--- src/rtl/uart_rx_fifo.sv ---
// Receive-side byte buffer behind the UART receiver: FWFT FIFO with valid/ready output,
// sticky overflow flag and saturating frame-error count. Define UART_RX_FIFO_ALMOST_FULL_EN to add almostFull.
module uart_rx_fifo #(
  parameter int Depth           = 8,
  parameter int AlmostFullLevel = 6
) (
  input  logic                   clk,
  input  logic                   nReset,
  input  logic [7:0]             rxData,
  input  logic                   rxDone,
  input  logic                   rxErr,
  output logic [7:0]             outData,
  output logic                   outValid,
  input  logic                   outReady,
  output logic [$clog2(Depth):0] count,
  output logic                   overflow,
  output logic [7:0]             errCount,
  input  logic                   clearFlags
`ifdef UART_RX_FIFO_ALMOST_FULL_EN
  ,
  output logic                   almostFull
`endif
);

  localparam int PtrW = $clog2(Depth);
  localparam int CntW = PtrW + 1;
  localparam logic [CntW-1:0] DepthCnt = CntW'(Depth);

  logic [7:0]      mem_q [Depth];
  logic [PtrW-1:0] wr_ptr_q, wr_ptr_d;
  logic [PtrW-1:0] rd_ptr_q, rd_ptr_d;
  logic [CntW-1:0] count_q, count_d;
  logic            overflow_q, overflow_d;
  logic [7:0]      err_count_q, err_count_d;

  logic full;
  logic push;
  logic pop;
  logic drop;

  assign full = (count_q == DepthCnt);
  assign pop  = outValid && outReady;
  // A pop in the same cycle frees the slot, so a full FIFO still accepts the byte.
  assign push = rxDone && (!full || pop);
  assign drop = rxDone && full && !pop;

  // NOTE: every variable written in always_comb gets a default first, so no path can infer a latch.
  always_comb begin
    wr_ptr_d    = wr_ptr_q;
    rd_ptr_d    = rd_ptr_q;
    count_d     = count_q;
    overflow_d  = overflow_q;
    err_count_d = err_count_q;

    if (push) wr_ptr_d = wr_ptr_q + PtrW'(1);
    if (pop)  rd_ptr_d = rd_ptr_q + PtrW'(1);

    unique case ({push, pop})
      2'b10:   count_d = count_q + CntW'(1);
      2'b01:   count_d = count_q - CntW'(1);
      default: count_d = count_q;
    endcase

    // A drop in the clearing cycle must still be reported.
    if (clearFlags) overflow_d = 1'b0;
    if (drop)       overflow_d = 1'b1;

    if (clearFlags)                       err_count_d = rxErr ? 8'd1 : 8'd0;
    else if (rxErr && err_count_q != 8'hFF) err_count_d = err_count_q + 8'd1;
  end

  // NOTE: sequential state uses non-blocking assignments so all flops update from pre-edge values.
  always_ff @(posedge clk or negedge nReset) begin
    if (!nReset) begin
      wr_ptr_q    <= '0;
      rd_ptr_q    <= '0;
      count_q     <= '0;
      overflow_q  <= 1'b0;
      err_count_q <= '0;
    end else begin
      wr_ptr_q    <= wr_ptr_d;
      rd_ptr_q    <= rd_ptr_d;
      count_q     <= count_d;
      overflow_q  <= overflow_d;
      err_count_q <= err_count_d;
    end
  end

  // NOTE: storage is deliberately not reset; valid data is tracked by count, and a reset here would cost a mux per bit.
  always_ff @(posedge clk) begin
    if (push) mem_q[wr_ptr_q] <= rxData;
  end

  assign outData  = mem_q[rd_ptr_q];
  assign outValid = (count_q != '0);
  assign count    = count_q;
  assign overflow = overflow_q;
  assign errCount = err_count_q;

`ifdef UART_RX_FIFO_ALMOST_FULL_EN
  localparam logic [CntW-1:0] AfLevel = CntW'(AlmostFullLevel);

  logic almost_full_q, almost_full_d;

  // Registered from next count so it switches on the same edge as count.
  always_comb begin
    almost_full_d = (count_d >= AfLevel);
  end

  always_ff @(posedge clk or negedge nReset) begin
    if (!nReset) almost_full_q <= 1'b0;
    else         almost_full_q <= almost_full_d;
  end

  assign almostFull = almost_full_q;
`endif

endmodule

--- config.mk ---
export PLATFORM = ihp-sg13g2
export DESIGN_NAME = uart_rx_fifo
export DESIGN_NICKNAME = d
export VERILOG_FILES = /design/src/rtl/uart_rx_fifo.sv
export SDC_FILE = /design/constraint.sdc
export NUM_CORES = 1
export LEC_CHECK = 0
export BUFFER_PORTS_ARGS = -buffer_cell sg13g2_buf_1
export CAP_MARGIN = 20
export CELL_PAD_IN_SITES_DETAIL_PLACEMENT = 1
export CELL_PAD_IN_SITES_GLOBAL_PLACEMENT = 2
export CORE_UTILIZATION = 30
export DETAILED_ROUTE_END_ITERATION = 8
export HOLD_SLACK_MARGIN = 0.06
export PLACE_DENSITY_LB_ADDON = 0.25
export SYNTH_ARGS = -nofsm -noshare
export SYNTH_HDL_FRONTEND = slang
export SYNTH_SLANG_ARGS = --single-unit
--- constraint.sdc ---
create_clock -name clk -period 2.9 [get_ports clk]
set_input_delay 0.29 -clock clk [delete_from_list [all_inputs] [get_ports clk]]
set_output_delay 0.29 -clock clk [all_outputs]
set_load 0.005 [all_outputs]
* Word level (Yosys, flattened, before mapping)
Memory sizes are Yosys's and may differ from the RTL's. Index checks and enable logic that the tools add are counted.
Storage, ports and cells: bits in read-only memories 0, input port bits 14, bits in latches 0, register bits after elaboration 19, output and inout port bits 22, memories 1, memory bits (writable) 64
Cells by class: equality and inequality tests 4, bitwise gates (word level) 0, multiply operators 0, reductions and logical operators 12, $lt $le $gt $ge 0, add/sub/neg operators 5, shifts and indexed selects 0, divide/modulo/power cells 0, multiplexer cells 8
Memories:
- mem_q | depth 8, width 8, read ports 1, clocked after memory_dff 0, wr ports 1, RTL line 29 | logic [7:0] mem_q [Depth];
Operator list (number):
- $mux W8 | 2
- $add A8 B1 Y8 const B | 1
- $ne A8 B8 Y1 const B | 1
- $pmux W4 S2 | 1
- $add A3 B1 Y3 const B | 2
- $reduce_bool A2 Y1 | 3
- $logic_and A1 B1 Y1 | 5
- $mux W1 | 5
- $add A4 B1 Y4 const B | 1
- $eq A4 B4 Y1 const B | 1
- $reduce_bool A4 Y1 | 1
- $sub A4 B1 Y4 const B | 1
- $eq A2 B1 Y1 const B | 1
- $eq A2 B2 Y1 const B | 1
- $logic_not A1 Y1 | 2
- $logic_or A1 B1 Y1 | 1

* Depth between registers and ports, before layout
Gate-level depths: netlist (run 1).
word-level depth 6, gate-level depth with buffers 7, mapped depth without buffers 4

* Least setup slack after synthesis (run 1)
Ideal clock, no wire load.
path type flip-flop to output port, start reg rd_ptr_q[0], end out outData[0], data arrival time 0.970 ns, setup slack 1.640 ns, required time 2.610 ns, cell stages (with the launch flop) 5, path through dfrbpq_1 -> buf_2 -> buf_2 -> mux4_1 -> mux2_1
Between the ends: longest elaborated chain between the ends 1
Ends and longest elaborated chain:
- start: declaration | RTL line 31 | logic [PtrW-1:0] rd_ptr_q, rd_ptr_d;
- start signal: assignment | RTL line 82 | rd_ptr_q <= rd_ptr_d;
- $mem_v2 Z8 W8
- end: declaration | RTL line 12 | output logic [7:0] outData,
No other way between the ends.

* Worst setup path after layout (run 1)
start reg rd_ptr_q[0], end out outData[5]
The elaborated chain is that of the path after synthesis.

==> flow_metrics.py, run 1 <==
metrics = {
    "outcome": {
        "outcome": "finished with violations",
        "failed_checks": "max-fanout violations",
    },
    "cts": {
        "cts_tree": "done",
        "clock_path_buffers": 2,
        "root_buffer": "buf_8",
        "cts.sinks": 83,
        "clock_latency_ps": 290,
        "cts_buffers": 17,
        "htreeDepth": 4,
        "cts_hold_buf": 0,
        "cts_setup_buffers": 0,
        "clk_pin_slew_ps": 30,
        "cts_resized": 0,
    },
    "logic_synthesis": {
        "synthTopCellsByCount": "dfrbpq_1, mux2_1, mux4_1, buf_1, nor2_1",
        "netlist_area_sq_um": 7180,
        "synthCells": 288,
        "ys_seq_area_share_pct": 56.6,
        "postSynthAreaPerCell_sq_um": 24.9,
        "yosysUniqueCellTypes": 31,
        "yosys_warnings": 1,
        "synth_flop_cell": "dfrbpq_1",
        "synth_top_cell_area_share_pct": 56.6,
        "synth_seq_cells": 83,
        "synth_most_common_cell": "dfrbpq_1",
        "synth.largest_area_cell": "dfrbpq_1",
        "yosys-top-cells-area": "dfrbpq_1, mux2_1, mux4_1",
    },
    "worst_setup_path": {
        "start_kind": "flop",
        "critical_path_required_ps": 2610,
        "r2r_setup_slack_ps": 1400,
        "reg2regPathDepth": 4,
        "crit_arrival_ps": 1550,
        "critPathCaptureType": "output port",
        "r2r-end": "mem_q[2][4]",
        "path_class": "reg -> out",
        "crit_fanout": 8,
        "r2r_start": "count[0]",
    },
    "min_path": {
        "hold_start": "clearFlags",
        "hold_path_depth": 2,
        "hp-class": "in -> reg",
        "whs_endpoint": "errCount[7]",
    },
    "routing": {
        "ant_nets": 0,
        "vias": 2419,
        "dr.pass1.iters": 2,
        "totalWireLength_mm": 12.4,
        "drt_iter0_markers": 125,
        "drcViolationCount": 0,
        "routedWlPerCell_um": 30.0,
        "viasPerCell": 5.84,
    },
    "final_layout": {
        "layout-drive-gt1-share_pct": 5.07,
        "design_area_sq_um": 8650,
        "final_core_util_pct": 37.1,
        "n_antenna_cell": 0,
        "syn_to_final_growth_pct": 20.5,
        "stdcell_count": 414,
        "fin_nets": 417,
    },
    "placement": {
        "gp_congestion": 0.501,
        "placedInstanceArea_sq_um": 7830,
        "hpwl_mm": 8.83,
        "dpl_worst_slack_ps": 1170,
        "portBuffers": 35,
        "post-place-cells": 384,
    },
    "global_route": {
        "antenna_found_initial": 0,
        "grt_pass1_vias": 2744,
        "gr-total-overflow": 0,
        "grt_pass1_wl_mm": 19.4,
        "grt_max_degree": 17,
        "grt_util_all_layers_pct": 4.91,
    },
    "timing": {
        "final.setup.worst_slack_ps": 1060,
        "report.final.hold_viol_count": 0,
        "tns_ps": 0,
        "setup_viol": 0,
        "finalClockSkew_ps": 3.84,
        "slew_violations": 0,
        "period_share_pct": 63.4,
        "tightestPinTransition_ps": 691,
        "relSlewSlack_pct": 72.4,
        "drv_fanout": 1,
        "fmax_mhz": 544,
        "rsz0062_at_grt": "false",
        "fin_crit_ps": 1840,
    },
    "die": {
        "row_count": 40,
        "initial_utilization_pct": 30.8,
        "dieArea_sq_um": 36000,
        "num_tap_cells": 0,
        "coreArea_sq_um": 23300,
        "die_w_um": 190,
        "ioPinCount": 36,
        "die_h_um": 190,
    },
    "power_and_ir_drop": {
        "ir_drop_uv": 3340,
        "p_int_uw": 3860,
        "p_switching_uw": 1010,
        "p_leak_uw": 0.934,
        "seq_power_share_pct": 50.8,
        "pwr-share-comb_pct": 24.2,
        "power_density_nw_per_um2": 563,
        "p_clk_share_pct": 25.0,
        "netSwitchingFraction_pct": 20.8,
    },
    "run": {
        "cap_violations": 0,
    },
}
## metrics by stage
step,power [uW],hold WS [ps]
finish,4870,239
global route,5120,235
CTS,4950,234
detailed placement,3710,274
global placement,3690,274
floorplan,3390,291
## per-layer routing
layer,global-route usage (%),wire [um]
Metal5,0,0
Metal4,0,20
Metal3,8.14,5770
Metal2,11.9,6630
## registers in the layout, indices dropped and copies added, names as in the netlist
register	cells
rd_ptr_q	3
count	4
mem_q	64
wr_ptr_q	3
errCount	8
overflow	1
## how the worst max path moves through the flow
stage,start,endpoint,slack (ps),depth (start not counted)
floorplan,rd_ptr_q[0],outData[0],1640,4
global placement,outReady,mem_q[2][2],1210,5
detailed placement,outReady,mem_q[2][1],1170,5
CTS,rd_ptr_q[0],outData[5],980,4
global route,rd_ptr_q[0],outData[5],910,4
finish,rd_ptr_q[0],outData[5],1060,4
## cells by family (layout without fill, tap and decap cells)
family	Yosys count	in the layout	synth area share, %
compound gates	19	19	2.52
xor+xnor	7	7	1.42
buf+inv	22	85	2.73
flops	83	83	56.6
mux	93	93	28.0
other cells	1	64	0.101
simple gates	63	63	8.64
## cell type report
cell class,count,area [sq um]
Fill cell,1560,14600
Timing Repair Buffer,50,363
Clock buffer,17,749
Tie cell,64,464
Multi-Input combinational cell,182,2910
Inverter,5,27.2
Sequential cell,83,4070
Clock inverter,13,70.8
## power groups by stage
stage	clock network (uW)	registers (uW)	logic (uW)
after floorplan	0	2390	990
after global placement	0	2500	1200
after detailed placement	0	2500	1210
after CTS	1240	2490	1220
after global routing	1280	2530	1310
final	1220	2470	1180
## placed cells by master (no fill, tap or decap), types with 2 or more instances in the layout
| cell | netlist | layout |
|---|---|---|
| nand2b_1 | 8 | 8 |
| mux4_1 | 16 | 16 |
| and4_1 | 2 | 2 |
| and2_1 | 4 | 4 |
| nor2b_1 | 4 | 4 |
| xnor2_1 | 5 | 5 |
| buf_1 | 11 | 50 |
| buf_16 | 0 | 16 |
| nor2_1 | 10 | 10 |
| nor3_1 | 6 | 6 |
| nand3_1 | 7 | 7 |
| dfrbpq_1 | 83 | 83 |
| nand4_1 | 4 | 4 |
| a21oi_1 | 9 | 9 |
| o21ai_1 | 5 | 5 |
| nor4_2 | 3 | 3 |
| nand2_1 | 8 | 8 |
| tiehi | 1 | 64 |
| mux2_1 | 77 | 77 |
| inv_1 | 5 | 18 |
| xor2_1 | 2 | 2 |
| a22oi_1 | 5 | 5 |
## worst max-delay path: stages (launching register included)
cell      delay (ps)
dfrbpq_1         350
buf_1            380
mux4_1           320
mux2_1           130
buf_1             80
No activity file was read; power rests on OpenSTA's default activity.
==> inputs of run 2 (changes only) <==
- clock period: 2.9 -> 1.8 ns (I/O delays scaled with it)
==> flow_metrics.py, run 2 (synthesis results as in run 1) <==
metrics = {
    "outcome": {
        "outcome": "finished with violations",
        "failed_checks": "max-fanout violations",
    },
    "worst_setup_path": {
        "r2r_start": "wr_ptr_q[2]",
        "path_class": "reg -> reg",
        "crit_buf_inv": 1,
        "crit_family": "simple AND/OR/NAND/NOR gates",
        "critical_path_required_ps": 1970,
        "cp_slowest_cell": "nand4_1",
        "crit_arrival_ps": 1670,
        "worstPathCellList": "inv_1, nor2_1, nand4_1, mux2_1",
        "cp-startpoint": "wr_ptr_q[2]",
        "slowest_delay_ps": 660,
        "critPathCaptureType": "flop",
        "crit_fanout": 8,
        "start_kind": "flop",
    },
    "cts": {
        "cts_hold_buf": 0,
        "cts.sinks": 83,
        "clk_pin_slew_ps": 30,
        "cts_resized": 0,
        "cts_tree": "done",
        "cts_buffers": 17,
        "root_buffer": "buf_8",
        "clock_latency_ps": 290,
        "htreeDepth": 4,
        "cts_setup_buffers": 0,
        "clock_path_buffers": 2,
    },
    "routing": {
        "routedWlPerCell_um": 30.8,
        "vias": 2450,
        "totalWireLength_mm": 12.9,
        "ant_nets": 0,
        "viasPerCell": 5.83,
        "drt_iter0_markers": 84,
        "drcViolationCount": 0,
        "dr.pass1.iters": 4,
    },
    "timing": {
        "period_share_pct": 83.4,
        "report.final.hold_viol_count": 0,
        "finalClockSkew_ps": 3.68,
        "relSlewSlack_pct": 68.8,
        "setup_viol": 0,
        "tightestPinTransition_ps": 782,
        "rsz0062_at_grt": "false",
        "slew_violations": 0,
        "tns_ps": 0,
        "fmax_mhz": 666,
        "drv_fanout": 1,
        "fin_crit_ps": 1500,
    },
    "global_route": {
        "gr-total-overflow": 0,
        "antenna_found_initial": 0,
        "grt_pass1_vias": 2849,
        "grt_max_degree": 17,
        "grt_pass1_wl_mm": 20.0,
        "grt_util_all_layers_pct": 5.11,
    },
    "final_layout": {
        "regMostFlops": "mem_q",
        "largest_reg_flops": 64,
        "final_core_util_pct": 37.3,
        "layout-drive-gt1-share_pct": 5.48,
        "n_antenna_cell": 0,
        "syn_to_final_growth_pct": 21.2,
        "mostFrequentLayoutCells": "dfrbpq_1, mux2_1, tiehi, buf_1, inv_1",
        "fin_nets": 423,
        "stdcell_count": 420,
        "final_common_cell": "dfrbpq_1",
    },
    "placement": {
        "portBuffers": 35,
        "hpwl_mm": 9.21,
        "post-place-cells": 390,
        "gp_congestion": 0.502,
    },
    "die": {
        "dieArea_sq_um": 36000,
        "num_tap_cells": 0,
        "die_w_um": 190,
        "row_count": 40,
        "coreArea_sq_um": 23300,
        "die_h_um": 190,
        "ioPinCount": 36,
        "initial_utilization_pct": 30.8,
    },
    "power_and_ir_drop": {
        "p_leak_uw": 0.942,
        "power_density_nw_per_um2": 908,
        "ir_drop_uv": 8560,
    },
    "run": {
        "cap_violations": 0,
    },
    "min_path": {
        "hp-class": "in -> reg",
        "hold_start": "clearFlags",
    },
}
==> run 2: cell type report <==
class,instances,area (sq um)
fillers,1512,14600
flip-flops and latches,83,4070
multi-input cells,182,2910
clock buffers,17,749
tie cells,64,464
repair buffers,56,410
clock inverters,13,70.8
inverters,5,27.2
==> run 2: report_power, final <==
part,switching (uW),internal (uW)
combinational,701,1240
clock,612,1350
sequential,354,3630
total,1670,6230
==> run 2: path summary, 6_finish.rpt <==
check / to / slack (ps) / depth (start not counted)
max: mem_q[5][4] / 300 / 4
min: errCount[7] / 120 / 2
max reg2reg: mem_q[5][4] / 300 / 4
min reg2reg: mem_q[4][5] / 320 / 1
max in group asynchronous: errCount[6] / 1280 / 2
min in group asynchronous: wr_ptr_q[0] / 220 / 1
==> run 2: routing by layer <==
| layer | up-vias | global-route usage, % | routed length [um] | share of wire (%) |
|---|---|---|---|---|
| Metal5 | - | 0 | 0 | 0 |
| Metal4 | 0 | 0 | 23 | 0.18 |
| Metal3 | 6 | 8.82 | 6120 | 47 |
| Metal2 | 1112 | 11.9 | 6790 | 53 |
| Metal1 | 1332 | - | - | - |
==> run 2: stage by stage <==
step                      power (uW)  area, sq um  hold WS (ps)  setup slack (ps)
after global placement          5980         7880           309               335
after detailed placement        6020         7880           311               281
after global routing            8300         8700           119               138
final                           7890         8700           125               299
after CTS                       8010         8700           113               252
after floorplan                 5450         7640           233               628
